`config.mk`:
```
export PLATFORM = ihp-sg13g2
export DESIGN_NAME = psresp_seq
export DESIGN_NICKNAME = d
export VERILOG_FILES = /design/src/rtl/psresp_pkg.sv /design/src/rtl/psresp_seq_fkset_gen.sv /design/src/rtl/psresp_seq.sv
export SDC_FILE = /design/constraint.sdc
export NUM_CORES = 1
export LEC_CHECK = 0
export ABC_AREA = 0
export ABC_CLOCK_PERIOD_IN_PS = 1200
export BUFFER_PORTS_ARGS = -buffer_cell sg13g2_buf_2
export CAP_MARGIN = 10
export CORE_AREA = 25 25 88 91
export CTS_CLUSTER_SIZE = 7
export DETAILED_ROUTE_END_ITERATION = 10
export DIE_AREA = 0 0 113 116
export HOLD_SLACK_MARGIN = 0.02
export PLACE_DENSITY = 0.68
export SLEW_MARGIN = 0
export SYNTH_ARGS = -nofsm -noshare
export SYNTH_HDL_FRONTEND = slang
export SYNTH_SLANG_ARGS = --single-unit
```
`constraint.sdc`:
```
create_clock -name clk_6M -period 1.2 [get_ports clk_6M]
set_input_delay 0.24 -clock clk_6M [delete_from_list [all_inputs] [get_ports clk_6M]]
set_output_delay 0.24 -clock clk_6M [all_outputs]
set_load 0.01 [all_outputs]
```
`src/rtl/psresp_pkg.sv`:
```
// Shared types and default constants for the slave page-response sequencer.
// Defines the substate enum, timing defaults and the substate flag decode.
package psresp_pkg;

    typedef enum logic [2:0] {
        ST_IDLE,
        ST_PS,
        ST_PSTXID,
        ST_PSRXFHS,
        ST_PSACKFHS,
        ST_CONNSNEWSLAVE,
        ST_CONN
    } psresp_state_e;

    localparam int HALF_SLOT_CYC_DEF = 1875;
    localparam int FKSET_LEAD_DEF    = 900;
    localparam int PAGERESP_TO_DEF   = 8;
    localparam int NEWCONN_TO_DEF    = 32;

    localparam int SLOT_TMR_W = 6;
    localparam int HALF_CNT_W = 11;

    typedef struct packed {
        logic ps;
        logic pstxid;
        logic psrxfhs;
        logic psackfhs;
        logic connsnewslave;
        logic conn;
    } psresp_flags_t;

    // One-hot substate flags; IDLE (and any illegal encoding) decodes to all zero.
    function automatic psresp_flags_t decode_flags(input psresp_state_e s);
        psresp_flags_t f;
        f = '0;
        case (s)
            ST_PS:            f.ps            = 1'b1;
            ST_PSTXID:        f.pstxid        = 1'b1;
            ST_PSRXFHS:       f.psrxfhs       = 1'b1;
            ST_PSACKFHS:      f.psackfhs      = 1'b1;
            ST_CONNSNEWSLAVE: f.connsnewslave = 1'b1;
            ST_CONN:          f.conn          = 1'b1;
            default:          f               = '0;
        endcase
        return f;
    endfunction

endpackage

```
`src/rtl/psresp_seq_fkset_gen.sv`:
```
// Half-slot counter that produces the fkset_p PLL-setup strobe FKSET_LEAD
// cycles before each half-slot boundary. Only used with PSRESP_FKSET_GEN_EN.
module fkset_gen
    import psresp_pkg::*;
#(
    parameter int HALF_SLOT_CYC = HALF_SLOT_CYC_DEF,
    parameter int FKSET_LEAD    = FKSET_LEAD_DEF
) (
    input  logic clk_6M,
    input  logic rst,
    input  logic half_tslot_p,
    output logic fkset_p
);

    localparam logic [HALF_CNT_W-1:0] CNT_MAX   = HALF_CNT_W'(HALF_SLOT_CYC - 1);
    localparam logic [HALF_CNT_W-1:0] STROBE_AT = HALF_CNT_W'(HALF_SLOT_CYC - 1 - FKSET_LEAD);

    logic [HALF_CNT_W-1:0] cnt;

    // Saturates so a missing boundary tick never produces a second strobe.
    always_ff @(posedge clk_6M) begin
        if (rst) begin
            cnt <= '0;
        end else if (half_tslot_p) begin
            cnt <= '0;
        end else if (cnt != CNT_MAX) begin
            cnt <= cnt + 1'b1;
        end
    end

    assign fkset_p = (cnt == STROBE_AT);

endmodule

```
`src/rtl/psresp_seq.sv`:
```
// Slave page-response sequencer: substate FSM, slot timeouts and fkset_p.
// Define PSRESP_FKSET_GEN_EN to generate fkset_p internally instead of passing fkset_ext_p.
module psresp_seq
    import psresp_pkg::*;
#(
    parameter int HALF_SLOT_CYC = HALF_SLOT_CYC_DEF,
    parameter int FKSET_LEAD    = FKSET_LEAD_DEF,
    parameter int PAGERESP_TO   = PAGERESP_TO_DEF,
    parameter int NEWCONN_TO    = NEWCONN_TO_DEF
) (
    input  logic clk_6M,
    input  logic rst,
    input  logic ps_en,
    input  logic corre_threshold,
    input  logic tx_done_p,
    input  logic rx_fhs_ok_p,
    input  logic rx_poll_ok_p,
    input  logic detach_p,
    input  logic tslot_p,
    input  logic half_tslot_p,
    input  logic fkset_ext_p,
    output logic ps,
    output logic pstxid,
    output logic psrxfhs,
    output logic psackfhs,
    output logic connsnewslave,
    output logic conn,
    output logic fkset_p,
    output logic pageresp_to_p,
    output logic newconn_to_p,
    output logic conn_up_p
);

    localparam logic [SLOT_TMR_W-1:0] PRESP_LIM = SLOT_TMR_W'(PAGERESP_TO);
    localparam logic [SLOT_TMR_W-1:0] NCONN_LIM = SLOT_TMR_W'(NEWCONN_TO);

    psresp_state_e         state;
    psresp_state_e         state_next;
    psresp_flags_t         flags;
    logic [SLOT_TMR_W-1:0] slot_tmr;
    logic [SLOT_TMR_W-1:0] slot_inc;
    logic                  slot_clear;
    logic                  slot_run;
    logic                  pto_next;
    logic                  nto_next;
    logic                  up_next;

    assign slot_inc   = slot_tmr + 1'b1;
    assign slot_run   = (state == ST_PSRXFHS) || (state == ST_CONNSNEWSLAVE);
    assign slot_clear = ((state_next == ST_PSRXFHS)       && (state != ST_PSRXFHS)) ||
                        ((state_next == ST_CONNSNEWSLAVE) && (state != ST_CONNSNEWSLAVE));

    // Dropping ps_en wins over everything in the page-response substates;
    // a success event always wins over a coincident timeout.
    always_comb begin
        state_next = state;
        pto_next   = 1'b0;
        nto_next   = 1'b0;
        up_next    = 1'b0;
        case (state)
            ST_IDLE: begin
                if (ps_en) state_next = ST_PS;
            end
            ST_CONN: begin
                if (detach_p) state_next = ST_IDLE;
            end
            default: begin
                if (!ps_en) begin
                    state_next = ST_IDLE;
                end else begin
                    case (state)
                        ST_PS: begin
                            if (corre_threshold) state_next = ST_PSTXID;
                        end
                        ST_PSTXID: begin
                            if (tx_done_p) state_next = ST_PSRXFHS;
                        end
                        ST_PSRXFHS: begin
                            if (rx_fhs_ok_p) begin
                                state_next = ST_PSACKFHS;
                            end else if (tslot_p && (slot_inc == PRESP_LIM)) begin
                                state_next = ST_PS;
                                pto_next   = 1'b1;
                            end
                        end
                        ST_PSACKFHS: begin
                            if (tx_done_p) state_next = ST_CONNSNEWSLAVE;
                        end
                        ST_CONNSNEWSLAVE: begin
                            if (rx_poll_ok_p) begin
                                state_next = ST_CONN;
                                up_next    = 1'b1;
                            end else if (tslot_p && (slot_inc == NCONN_LIM)) begin
                                state_next = ST_PS;
                                nto_next   = 1'b1;
                            end
                        end
                        default: state_next = ST_IDLE;
                    endcase
                end
            end
        endcase
    end

    // Flags decode the next state so they change together with the state register.
    always_ff @(posedge clk_6M) begin
        if (rst) begin
            state         <= ST_IDLE;
            flags         <= '0;
            pageresp_to_p <= 1'b0;
            newconn_to_p  <= 1'b0;
            conn_up_p     <= 1'b0;
        end else begin
            state         <= state_next;
            flags         <= decode_flags(state_next);
            pageresp_to_p <= pto_next;
            newconn_to_p  <= nto_next;
            conn_up_p     <= up_next;
        end
    end

    always_ff @(posedge clk_6M) begin
        if (rst) begin
            slot_tmr <= '0;
        end else if (slot_clear) begin
            slot_tmr <= '0;
        end else if (slot_run && tslot_p) begin
            slot_tmr <= slot_inc;
        end
    end

    assign ps            = flags.ps;
    assign pstxid        = flags.pstxid;
    assign psrxfhs       = flags.psrxfhs;
    assign psackfhs      = flags.psackfhs;
    assign connsnewslave = flags.connsnewslave;
    assign conn          = flags.conn;

`ifdef PSRESP_FKSET_GEN_EN
    logic unused_fkset_ext;
    assign unused_fkset_ext = fkset_ext_p;

    fkset_gen #(
        .HALF_SLOT_CYC (HALF_SLOT_CYC),
        .FKSET_LEAD    (FKSET_LEAD)
    ) u_fkset_gen (
        .clk_6M       (clk_6M),
        .rst          (rst),
        .half_tslot_p (half_tslot_p),
        .fkset_p      (fkset_p)
    );
`else
    // Without the generator the strobe comes straight from outside.
    logic                  unused_half_tslot;
    logic [HALF_CNT_W-1:0] unused_fkset_cfg;
    assign unused_half_tslot = half_tslot_p;
    assign unused_fkset_cfg  = HALF_CNT_W'(HALF_SLOT_CYC - 1 - FKSET_LEAD);
    assign fkset_p           = fkset_ext_p;
`endif

endmodule

```
# == Word-level counts from Yosys, hierarchy flattened ==
# Cells that the tools add are included.
# word_totals
reg_bits,18
input_bits,11
output_inout_bits,10
# classes
add_sub_neg,1
n_eq_ne,16
mux,21
bitwise_logic,3
n_reduce_logical,12
# op_table
cell,n
3-bit two-way mux,10
"3-bit equality test, second input constant",6
3-bit one-hot mux with 5 select lines,1
"3-bit by 2-bit equality test with 1-bit output, second input constant",4
6-bit OR reduction,2
1-bit two-way mux,9
"6-bit by 1-bit adder with 6-bit output, second input constant",1
"3-bit by 1-bit equality test with 1-bit output, second input constant",2
"6-bit by 4-bit equality test with 1-bit output, second input constant",1
"6-bit equality test, second input constant",1
3-bit one-hot mux with 2 select lines,1
1-bit logical AND,5
5-bit OR reduction,1
3-bit zero test,1
"3-bit by 2-bit != test with 1-bit output, second input constant",1
"3-bit != test, second input constant",1
1-bit NOT,3
1-bit logical OR,2
2-bit OR reduction,1

# == Depth between registers and ports, before layout ==
# Gate-level depths: netlist (run 1).
# logic_depth
depth_word,12
mapped_depth,6
ltp_nobuf,5

# == Least setup slack after synthesis (run 1) ==
# No wires, ideal clock.
# synth_path
path_kind,register to register
startpoint,register state[1]
endpoint,register flags (netlist bit pstxid)
arrival_time_ns,0.921
setup_slack_ns,0.158
path_stages_with_launch,6
path_buffers,0
synth_period_minus_slack_ns,1.042
cell_sequence,dfrbpq_1 nor2b_2 nand3b_1 or2_1 a221oi_1 nor2b_1
# synth_via
elab_chain_len,7
# synth_rtl
item,line,source
"start, declared",psresp_seq.sv:37,psresp_state_e state;
"start signal, assigned",psresp_seq.sv:114,state <= state_next;
"3-bit two-way mux, on equally long branches","psresp_seq.sv:93, psresp_seq.sv:81",
"3-bit two-way mux, on equally long branches","psresp_seq.sv:90, psresp_seq.sv:79",
3-bit one-hot mux with 5 select lines,psresp_seq.sv:71,case (state)
3-bit two-way mux,psresp_seq.sv:68,if (!ps_en) begin
3-bit one-hot mux with 2 select lines *,psresp_seq.sv:60,case (state)
3-bit by 2-bit equality test with 1-bit output *,psresp_pkg.sv:36,case (s)
1-bit two-way mux *,psresp_pkg.sv:36,
"end signal, assigned",psresp_seq.sv:115,flags <= decode_flags(state_next);
"end, declared",psresp_seq.sv:39,psresp_flags_t flags;
# Mark *: on every way between the ends. The rest lies on a longest branch, timed or not.
# A chain may end at the register's enable or synchronous reset.

# == Final worst setup path (run 1) ==
# layout_path
startpoint,register state[1]
endpoint,register flags (netlist bit connsnewslave)
# layout_via
elab_chain_len,7
# layout_rtl
item,line
"3-bit two-way mux, on equally long branches","psresp_seq.sv:93, psresp_seq.sv:81"
"3-bit two-way mux, on equally long branches","psresp_seq.sv:90, psresp_seq.sv:79"
3-bit one-hot mux with 5 select lines,psresp_seq.sv:71
3-bit two-way mux,psresp_seq.sv:68
3-bit one-hot mux with 2 select lines *,psresp_seq.sv:60
3-bit equality test *,psresp_pkg.sv:36
1-bit two-way mux *,psresp_pkg.sv:36
# Marks and branches as above.

==> metrics.md, run 1 <==
| Metric | Value |
|---|---|
| Finished Layout Cells | `147` |
| Commonest non-fill, non-tap cells in the layout | `23 x buf_2, 18 x tiehi, 16 x dfrbpq_1` |
| Hold WC Path Type | `in2reg` |
| Least-Margin Pin Slew | `0.1931 ns` |
| Post-synthesis instance total | `103` |
| Avg Cell Area, Syn | `16.93 µm²` |
| Post-Place Worst Slack | `0.06509 ns` |
| Crit-path max cell delay | `0.20 ns` |
| Die Width | `113 µm` |
| Worst r2r src | `state[1]` |
| CP startpoint | `state[1]` |
| Vias per Instance | `4.973` |
| PortBufs | `17` |
| LEAKAGE | `124.1 nW` |
| Flop-to-flop setup slack | `0.11 ns` |
| Max transition margin | `92.30%` |
| HPWL after detailed placement | `2216 µm` |
| First-pass GRT wire length | `4478 µm` |
| WL final | `2691 µm` |
| TritonCTS buffer count | `5` |
| Setup TNS | `0 ns` |
| ANT cells | `0` |
| RSZ-0062 raised after global routing | `no` |
| Largest fanout on the critical path | `6` |
| Max Root-Sink Buffers | `2` |
| RePlAce Congestion | `0.4926` |
| H-tree levels | `2` |
| Period utilization | `91.23%` |
| Post-layout minimum cycle time | `1.095 ns` |
| Max stage delay cell, worst path | `dfrbpq_1` |
| Later-pin clock latency in the skew report | `0.19 ns` |
| CTS tree | `done` |
| End of the critical path | `connsnewslave` |
| Cell Chain, Critical Path | `buf_2 > nor2b_1 > and2_1 > o21ai_1 > a221oi_1 > nor2b_1` |
| ANT nets after route | `0` |
| Max frequency | `913.4 MHz` |
| Die area | `13110 µm²` |
| Yosys warns | `1` |
| Clk sinks | `18` |
| Max cap viols | `0` |
| Initial Utilization | `43.48%` |
| Fin worst setup slack | `0.1052 ns` |
| Die height | `116 µm` |
| Mapped cell area | `1744 µm²` |
| Post-synthesis sequential area ratio | `50.58%` |
| TritonRoute pass-1 iters | `4` |
| Synthesis-stage register bit count | `18` |
| Final Hold Viols | `0` |
| Cell row count | `17` |
| Yosys cell types | `26` |
| Cell area power density | `523.8 nW/µm²` |
| Initial antenna violation count | `0` |
| Remaining DRCs | `0` |
| Placed cell count | `140` |
| Max Slew Vio Count | `0` |
| Status | `finished clean` |
| Worst-path clk slew | `0.06 ns` |
| Required time worst endpoint | `1.27 ns` |
| P&R area growth vs syn | `19.56%` |
| Gr usage total | `3.194%` |
| Worst setup SP type | `flop` |
| Nets | `158` |
| Vias in the first global route | `786` |
| IO Pins | `21` |
| Share of cells above drive strength 1 | `20.41%` |
| CTS root buffer | `buf_2` |
| Worst R2R Path Depth | `6` |
| Most common cell after layout, fill and taps aside | `buf_2` |
| Worst setup EP type | `flop` |
| DRT iter0 DRCs | `83` |
| Cell mode on critical path | `nor2b_1` |
| Number of well taps | `0` |
| Cts hold-fix bufs | `0` |
| CP arrival | `1.17 ns` |
| Remaining global-route overflow | `0` |
| WL per Instance | `18.31 µm` |
| Largest net degree at the start of global routing | `9` |
| Worst Skew | `0.008533 ns` |
| Area of the core | `4010 µm²` |
| Count of endpoints failing setup in the final report | `0` |
| Peak VDD IR | `4.879 mV` |
| RR Endpoint | `connsnewslave` |
| Crit path kind | `reg2reg` |
| Max-fanout violation count | `0` |
| Routed vias | `731` |
==> synth_stat cells, drive strengths merged <==
library cell  instances  share of area (%)
dfrbpq               18                 51
nor3                  3                1.6
nand2b                4                2.1
mux2                  1                1.0
nor2b                14                7.7
nor2                 10                4.2
buf                   2                3.0
or2                   2                1.0
nand3b                1               0.73
tiehi                 1               0.42
and2                  6                3.1
a221oi                2                1.7
o21ai                 2                1.0
a21oi                 5                2.6
xnor2                 4                3.3
a22oi                 3                1.9
inv                   4                1.2
a21o                  2                1.5
nor4                  2                1.9
nand2                 9                3.7
nand3                 3                1.6
and4                  2                1.7
xor2                  3                2.5
==> layer usage <==
layer	wire (µm)	vias up	part of all wire [%]	GRT usage, %
Metal5	0	-	0	0
Metal4	17	0	0.63	0
Metal3	1149	2	43	5.067
Metal2	1524	303	57	7.982
Metal1	-	426	-	-
==> logic make-up (layout without fill, tap and decap cells) <==
kind of cell / Yosys count / count (layout) / share of synthesized area (%)
AND/OR/NAND/NOR: 56 / 56 / 29.24
buffers and inverters: 6 / 33 / 4.267
XOR/XNOR: 7 / 7 / 5.828
AO/OA/AOI/OAI: 14 / 14 / 8.631
multiplexers: 1 / 1 / 1.041
flip-flops: 18 / 18 / 50.58
other: 1 / 18 / 0.4163
==> repair_timing <==
item / CTS / global route
setup buffers: 0 / 0
resized for setup: 0 / 5
hold endpoints to repair: 0 / 0
setup endpoints to repair: 0 / 8
==> worst max-delay path, delay by kind of cell (launching register included) <==
kind | cells | cell delay (ns)
and+or+nand+nor | 3 | 0.40
DFF | 1 | 0.20
AOI/OAI and AO/OA | 2 | 0.26
buffers and inverters | 1 | 0.11
==> metrics by stage <==
step | hold slack [ns] | total power [W] | area, µm² | util, %
floorplan | 0.2963 | 0.0008636 | 1867 | -
detailed placement | 0.3099 | 0.0008854 | 2005 | 50.00
global route | 0.2152 | 0.001143 | 2085 | 51.99
finish | 0.2381 | 0.001092 | 2085 | 51.99
global placement | 0.3090 | 0.0008844 | 2005 | 50.00
CTS | 0.2260 | 0.001102 | 2061 | 51.40
==> flip-flops by register name (all words and copies together), names as in the netlist <==
name,cells
slot_tmr,6
state,3
conn,1
conn_up_p,1
connsnewslave,1
newconn_to_p,1
pageresp_to_p,1
ps,1
psackfhs,1
psrxfhs,1
pstxid,1
==> power breakdown <==
group | total (W) | switching (W) | internal (W)
Combinational | 0.0000575 | 0.0000333 | 0.0000242
Sequential | 0.000817 | 0.00000330 | 0.000814
Clock | 0.000217 | 0.000130 | 0.0000877
==> worst min-delay path by stage <==
stage	endpoint	from	depth (start not counted)
2_1_floorplan	slot_tmr[5]	slot_tmr[5]	2
3_3_place_gp	slot_tmr[5]	slot_tmr[5]	2
3_5_place_dp	slot_tmr[5]	slot_tmr[5]	2
4_1_cts	connsnewslave	ps_en	3
5_1_grt	connsnewslave	ps_en	3
6_report	connsnewslave	ps_en	3
==> layout make-up <==
type | instances | area [µm²]
sequential | 18 | 885.4
multi-input combinational | 78 | 798.3
tie | 18 | 130.6
timing repair buffer | 22 | 192.3
inverter | 4 | 21.77
clock inverter | 2 | 10.89
clock buffer | 5 | 45.36
fill | 250 | 1925
Power figures use the tool's default switching activity.
==> run 2, diff against run 1 <==
--- a/config.mk
+++ b/config.mk
@@ -6,15 +6,14 @@
 export NUM_CORES = 1
 export LEC_CHECK = 0
 export ABC_AREA = 0
-export ABC_CLOCK_PERIOD_IN_PS = 1200
+export ABC_CLOCK_PERIOD_IN_PS = 1290
 export BUFFER_PORTS_ARGS = -buffer_cell sg13g2_buf_2
 export CAP_MARGIN = 10
-export CORE_AREA = 25 25 88 91
+export CORE_MARGIN = 25
+export CORE_UTILIZATION = 39
 export CTS_CLUSTER_SIZE = 7
 export DETAILED_ROUTE_END_ITERATION = 10
-export DIE_AREA = 0 0 113 116
 export HOLD_SLACK_MARGIN = 0.02
-export PLACE_DENSITY = 0.68
 export SLEW_MARGIN = 0
 export SYNTH_ARGS = -nofsm -noshare
 export SYNTH_HDL_FRONTEND = slang
==> constraint.sdc (replaced) <==
create_clock -name clk_6M -period 1.29 [get_ports clk_6M]
set_input_delay 0.258 -clock clk_6M [delete_from_list [all_inputs] [get_ports clk_6M]]
set_output_delay 0.258 -clock clk_6M [all_outputs]
set_load 0.01 [all_outputs]
==> metrics.md, run 2 (synthesized netlist as in run 1, its figures left out) <==
| Metric | Value |
|---|---|
| Setup TNS | `0 ns (unchanged)` |
| TritonRoute pass-1 iters | `4 (unchanged)` |
| Routed vias | `767 (was 731)` |
| IO Pins | `21 (unchanged)` |
| Initial antenna violation count | `0 (unchanged)` |
| Regs by FF count | `slot_tmr x6, state x3 (unchanged)` |
| Max Root-Sink Buffers | `2 (unchanged)` |
| DRT iter0 DRCs | `99 (was 83)` |
| Finished Layout Cells | `150 (was 147)` |
| Hold slack | `0.2688 ns (was 0.2381 ns)` |
| RePlAce Congestion | `0.5022 (was 0.4926)` |
| Worst r2r src | `state[2] (was state[1])` |
| Worst setup SP type | `flop (unchanged)` |
| Hold endpoint | `connsnewslave (unchanged)` |
| Cell area power density | `484.7 nW/µm² (was 523.8 nW/µm²)` |
| Detailed-routed wire length on Metal4 | `99 µm (was 17 µm)` |
| Post-Place Worst Slack | `0.08678 ns (was 0.06509 ns)` |
| Cell row count | `17 (unchanged)` |
| Flop-to-flop setup slack | `0.11 ns (about the same)` |
| RR Endpoint | `pstxid (was connsnewslave)` |
| HPWL after detailed placement | `2357 µm (was 2216 µm)` |
| Max cap viols | `0 (unchanged)` |
| Post-layout minimum cycle time | `1.181 ns (was 1.095 ns)` |
| Worst setup EP type | `flop (unchanged)` |
| P&R area growth vs syn | `19.98% (was 19.56%)` |
| Largest fanout on the critical path | `8 (was 6)` |
| Peak VDD IR | `3.046 mV (was 4.879 mV)` |
| WL per Instance | `19.78 µm (was 18.31 µm)` |
| Required time worst endpoint | `1.35 ns (was 1.27 ns)` |
| Clk sinks | `18 (unchanged)` |
| Largest register FFs | `6 (unchanged)` |
| Vias per Instance | `5.113 (was 4.973)` |
| Final Hold Viols | `0 (unchanged)` |
| PortBufs | `17 (unchanged)` |
| Max transition margin | `90.53% (was 92.30%)` |
| Later-pin clock latency in the skew report | `0.19 ns (about the same)` |
| WL final | `2967 µm (was 2691 µm)` |
| Vias in the first global route | `787 (was 786)` |
| Die height | `116.9 µm (was 116 µm)` |
| Final instance area | `2092 µm² (was 2085 µm²)` |
| CTS tree | `done (unchanged)` |
| Most common cell after layout, fill and taps aside | `buf_2 (unchanged)` |
| Status | `finished clean (unchanged)` |
| Count of endpoints failing setup in the final report | `0 (unchanged)` |
| Initial Utilization | `40.96% (was 43.48%)` |
| LEAKAGE | `138.1 nW (was 124.1 nW)` |
| Biggest register | `slot_tmr (unchanged)` |
| Worst Skew | `0.01233 ns (was 0.008533 ns)` |
| Nets | `161 (was 158)` |
| Cell Chain, Critical Path | `buf_1 > nand2b_1 > a22oi_1 > nand3_1 > a221oi_1 > nor2b_1 (was buf_2 > nor2b_1 > and2_1 > o21ai_1 > a221oi_1 > nor2b_1)` |
| Area post-placement | `2005 µm² (unchanged)` |
| Delay-heaviest family, CP | `simple AND/OR/NAND/NOR gates (unchanged)` |
| Largest net degree at the start of global routing | `9 (unchanged)` |
| Hold WC Path Type | `in2reg (unchanged)` |
| Top layer in use | `Metal4 (unchanged)` |
| Worst-path clk slew | `0.06 ns (about the same)` |
| CTS root buffer | `buf_2 (unchanged)` |
| Crit path kind | `reg2reg (unchanged)` |
| Max frequency | `846.6 MHz (was 913.4 MHz)` |
| TritonCTS buffer count | `5 (unchanged)` |
| Fin worst setup slack | `0.1088 ns (was 0.1052 ns)` |
| Hold depth | `3 (unchanged)` |
| ANT nets after route | `0 (unchanged)` |
| Remaining global-route overflow | `0 (unchanged)` |
| Least-Margin Pin Slew | `0.2374 ns (was 0.1931 ns)` |
| Period utilization | `91.56% (was 91.23%)` |
| Buf/Inv on CP | `1 (unchanged)` |
| Die area | `13660 µm² (was 13110 µm²)` |
| Placed cell count | `140 (unchanged)` |
| Crit-path max cell delay | `0.25 ns (was 0.20 ns)` |
| CP arrival | `1.24 ns (was 1.17 ns)` |
| First-pass GRT wire length | `4910 µm (was 4478 µm)` |
| Area of the core | `4257 µm² (was 4010 µm²)` |
| Gr usage total | `3.344% (was 3.194%)` |
| Worst R2R Path Depth | `6 (unchanged)` |
| Max stage delay cell, worst path | `dfrbpq_2 (was dfrbpq_1)` |
| H-tree levels | `2 (unchanged)` |
| WL Metal2 | `1627 µm (was 1524 µm)` |
| Share of cells above drive strength 1 | `18.00% (was 20.41%)` |
| Max Slew Vio Count | `0 (unchanged)` |
| Hold Startpoint | `ps_en (unchanged)` |
| Commonest non-fill, non-tap cells in the layout | `22 x buf_2, 18 x tiehi, 17 x dfrbpq_1 (was 23 x buf_2, 18 x tiehi, 16 x dfrbpq_1)` |
| Number of well taps | `0 (unchanged)` |
| Max-fanout violation count | `0 (unchanged)` |
| Die Width | `116.9 µm (was 113 µm)` |
| Wire length on Metal3 | `1240 µm (was 1149 µm)` |
| ANT cells | `0 (unchanged)` |
| Cts hold-fix bufs | `0 (unchanged)` |
| Remaining DRCs | `0 (unchanged)` |
[run 2: cell type report]
class | instances | area (µm²)
repair buffers | 25 | 212.3
clock buffers | 5 | 45.36
multi-input cells | 78 | 787.4
inverters | 4 | 21.77
clock inverters | 2 | 10.89
fillers | 271 | 2165
tie cells | 18 | 130.6
flip-flops and latches | 18 | 883.6
[run 2: worst max-delay path by stage]
stage | slack [ns] | cells past startpoint | from | end
3_3_place_gp | 0.13 | 6 | state[2] | pstxid
2_1_floorplan | 0.25 | 5 | state[1] | pstxid
6_report | 0.11 | 6 | state[2] | pstxid
4_1_cts | 0.04 | 6 | state[2] | pstxid
5_1_grt | -0.01 | 6 | state[1] | pstxid
3_5_place_dp | 0.09 | 5 | state[2] | connsnewslave
[run 2: layer usage]
layer	up-vias	global-route usage [%]
Metal5	-	0
Metal4	0	0
Metal3	15	4.869
Metal2	321	9.002
Metal1	431	-
[run 2: through the flow]
| stage | util [%] | total power, W |
|---|---|---|
| 2_1_floorplan | - | 0.0008033 |
| 3_3_place_gp | 47.10 | 0.0008218 |
| 3_5_place_dp | 47.10 | 0.0008228 |
| 4_1_cts | 48.42 | 0.001022 |
| 5_1_grt | 49.15 | 0.001057 |
| 6_report | 49.15 | 0.001014 |
[run 2: what timing repair did]
action	CTS	global route
resized for setup	0	2
setup buffers	0	3
setup endpoints to repair	0	5
[run 2: worst register-to-register path: stages (launching register included)]
cell and delay (ns):
dfrbpq_2 0.25, buf_1 0.10, nand2b_1 0.08, a22oi_1 0.12, nand3_1 0.17, a221oi_1 0.20, nor2b_1 0.13
[run 2: report_power, final]
| group | total (W) | switching (W) | internal (W) |
|---|---|---|---|
| registers | 0.000760 | 0.00000312 | 0.000756 |
| clock network | 0.000200 | 0.000119 | 0.0000816 |
| logic | 0.0000543 | 0.0000316 | 0.0000227 |
| total | 0.00101 | 0.000153 | 0.000861 |
==> run 3, diff against run 2 <==
--- a/config.mk
+++ b/config.mk
@@ -6,7 +6,7 @@
 export NUM_CORES = 1
 export LEC_CHECK = 0
 export ABC_AREA = 0
-export ABC_CLOCK_PERIOD_IN_PS = 1290
+export ABC_CLOCK_PERIOD_IN_PS = 1400
 export BUFFER_PORTS_ARGS = -buffer_cell sg13g2_buf_2
 export CAP_MARGIN = 10
 export CORE_MARGIN = 25
==> constraint.sdc (replaced) <==
create_clock -name clk_6M -period 1.4 [get_ports clk_6M]
set_input_delay 0.28 -clock clk_6M [delete_from_list [all_inputs] [get_ports clk_6M]]
set_output_delay 0.28 -clock clk_6M [all_outputs]
set_load 0.01 [all_outputs]
==> metrics.md, run 3 (synthesized netlist as in run 1, its figures left out) <==
| Metric | Value |
|---|---|
| Largest register FFs | `6 (unchanged)` |
| P&R area growth vs syn | `17.79% (was 19.98%)` |
| WL per Instance | `19.53 µm (was 19.78 µm)` |
| Max Root-Sink Buffers | `2 (unchanged)` |
| Final Hold Viols | `0 (unchanged)` |
| CTS root buffer | `buf_2 (unchanged)` |
| Worst Skew | `0.003826 ns (was 0.01233 ns)` |
| Resized Gates After CTS | `0 (unchanged)` |
| Biggest register | `slot_tmr (unchanged)` |
| CTS tree | `done (unchanged)` |
| Cell Chain, Critical Path | `nor2b_2 > nand3b_1 > or2_1 > a221oi_1 > nor2b_1 (was buf_1 > nand2b_1 > a22oi_1 > nand3_1 > a221oi_1 > nor2b_1)` |
| Max transition margin | `88.47% (was 90.53%)` |
| Most common cell after layout, fill and taps aside | `buf_2 (unchanged)` |
| Final instance area | `2054 µm² (was 2092 µm²)` |
| Area post-placement | `1983 µm² (was 2005 µm²)` |
| Clk sinks | `18 (unchanged)` |
| Initial antenna violation count | `0 (unchanged)` |
| Vias per Instance | `5.130 (was 5.113)` |
| Max stage delay cell, worst path | `dfrbpq_1 (was dfrbpq_2)` |
| Crit-path max cell delay | `0.27 ns (was 0.25 ns)` |
| Required time worst endpoint | `1.47 ns (was 1.35 ns)` |
| Period utilization | `88.53% (was 91.56%)` |
| Number of well taps | `0 (unchanged)` |
| Least-Margin Pin Slew | `0.2892 ns (was 0.2374 ns)` |
| RSZ-0062 raised after global routing | `no` |
| Post-layout minimum cycle time | `1.239 ns (was 1.181 ns)` |
| Gr usage total | `3.138% (was 3.344%)` |
| Later-pin clock latency in the skew report | `0.19 ns (about the same)` |
| ANT cells | `0 (unchanged)` |
| Cell row count | `17 (unchanged)` |
| Count of endpoints failing setup in the final report | `0 (unchanged)` |
| Worst setup SP type | `flop (unchanged)` |
| CP arrival | `1.31 ns (was 1.24 ns)` |
| Routed vias | `749 (was 767)` |
| Hold WC Path Type | `in2reg (unchanged)` |
| Initial Utilization | `40.96% (unchanged)` |
| Number of filler cells placed in the layout | `282 (was 271)` |
| Die area | `13660 µm² (unchanged)` |
| Worst setup EP type | `flop (unchanged)` |
| Remaining DRCs | `0 (unchanged)` |
| Max frequency | `806.8 MHz (was 846.6 MHz)` |
| Finished Layout Cells | `146 (was 150)` |
| Commonest non-fill, non-tap cells in the layout | `22 x buf_2, 18 x dfrbpq_1, 18 x tiehi (was 22 x buf_2, 18 x tiehi, 17 x dfrbpq_1)` |
| Peak VDD IR | `1.200 mV (was 3.046 mV)` |
| TritonRoute pass-1 iters | `4 (unchanged)` |
| DRT iter0 DRCs | `67 (was 99)` |
| Die Width | `116.9 µm (unchanged)` |
| TritonCTS buffer count | `5 (unchanged)` |
| Area of the core | `4257 µm² (unchanged)` |
| Setup TNS | `0 ns (unchanged)` |
| Share of cells above drive strength 1 | `17.12% (was 18.00%)` |
| H-tree levels | `2 (unchanged)` |
| Regs by FF count | `slot_tmr x6, state x3 (unchanged)` |
| Max-fanout violation count | `0 (unchanged)` |
| PortBufs | `17 (unchanged)` |
| Max cap viols | `0 (unchanged)` |
| WL final | `2851 µm (was 2967 µm)` |
| Die height | `116.9 µm (unchanged)` |
| Placed cell count | `137 (was 140)` |
| Cts hold-fix bufs | `0 (unchanged)` |
| Largest fanout on the critical path | `7 (was 8)` |
| ANT nets after route | `0 (unchanged)` |
| Status | `finished clean (unchanged)` |
| Max Slew Vio Count | `0 (unchanged)` |
| Cell area power density | `453.1 nW/µm² (was 484.7 nW/µm²)` |
| First-pass GRT wire length | `4615 µm (was 4910 µm)` |
| Largest net degree at the start of global routing | `9 (unchanged)` |
| Crit path kind | `reg2reg (unchanged)` |
| LEAKAGE | `139.1 nW (was 138.1 nW)` |
| Finished Core Util | `48.25% (was 49.15%)` |
| Worst-path clk slew | `0.05 ns (was 0.06 ns)` |
| Vias in the first global route | `763 (was 787)` |
| Nets | `157 (was 161)` |
| HPWL after detailed placement | `2343 µm (was 2357 µm)` |
| Remaining global-route overflow | `0 (unchanged)` |
| IO Pins | `21 (unchanged)` |
| RePlAce Congestion | `0.5057 (was 0.5022)` |
run 3: cell types whose count changed in the layout (fill, tap and decap cells not counted):
cell | before | now
buf_1 | 8 | 4
dfrbpq_1 | 17 | 18
dfrbpq_2 | 1 | 0
nor3_1 | 2 | 3
nor3_2 | 1 | 0
run 3: layout make-up:
class / instances / area [µm²] / share of cell area [%]
Clock buffer: 5 / 45.36 / 2.208
Clock inverter: 2 / 10.89 / 0.5300
Inverter: 4 / 21.77 / 1.060
Multi-Input combinational cell: 78 / 780.2 / 37.99
Sequential cell: 18 / 881.8 / 42.93
Tie cell: 18 / 130.6 / 6.360
Timing Repair Buffer: 21 / 183.3 / 8.922
run 3: per-stage QoR:
stage,total power [W],worst slack (ns),hold WS (ns)
5_1_grt,0.0009659,0.02235,0.2743
4_1_cts,0.0009392,0.1434,0.2697
3_5_place_dp,0.0007578,0.1557,0.2707
2_1_floorplan,0.0007402,0.3578,0.2963
6_report,0.0009307,0.1606,0.2801
3_3_place_gp,0.0007571,0.2065,0.2723
run 3: worst paths after layout:
path         slack (ns)  cells past startpoint       endpoint  startpoint
max                0.16                      5         pstxid    state[1]
min                0.28                      3  connsnewslave       ps_en
max reg2reg        0.16                      5         pstxid    state[1]
min reg2reg        0.28                      1   newconn_to_p    state[0]
run 3: power by group:
part / switching [W] / internal [W]
registers: 0.00000172 / 0.000697
clock network: 0.000107 / 0.0000751
logic: 0.0000295 / 0.0000202
run 3: timing repair:
item                                    in CTS  in global routing
setup buffers                                0                  2
endpoints found under the hold margin        0                  0
endpoints found under the setup margin       0                  1
run 3: metal layers:
metal   global-route usage [%]  wire length (µm)
Metal2                   8.291              1611
Metal3                   4.688              1191
Metal4                       0                48
Metal5                       0                 0
run 3: worst max-delay path, delay by kind of cell (launching register included):
family | cells | cell delay, ns
AND/OR/NAND/NOR | 4 | 0.64
flip-flops | 1 | 0.27
AO/OA/AOI/OAI | 1 | 0.21
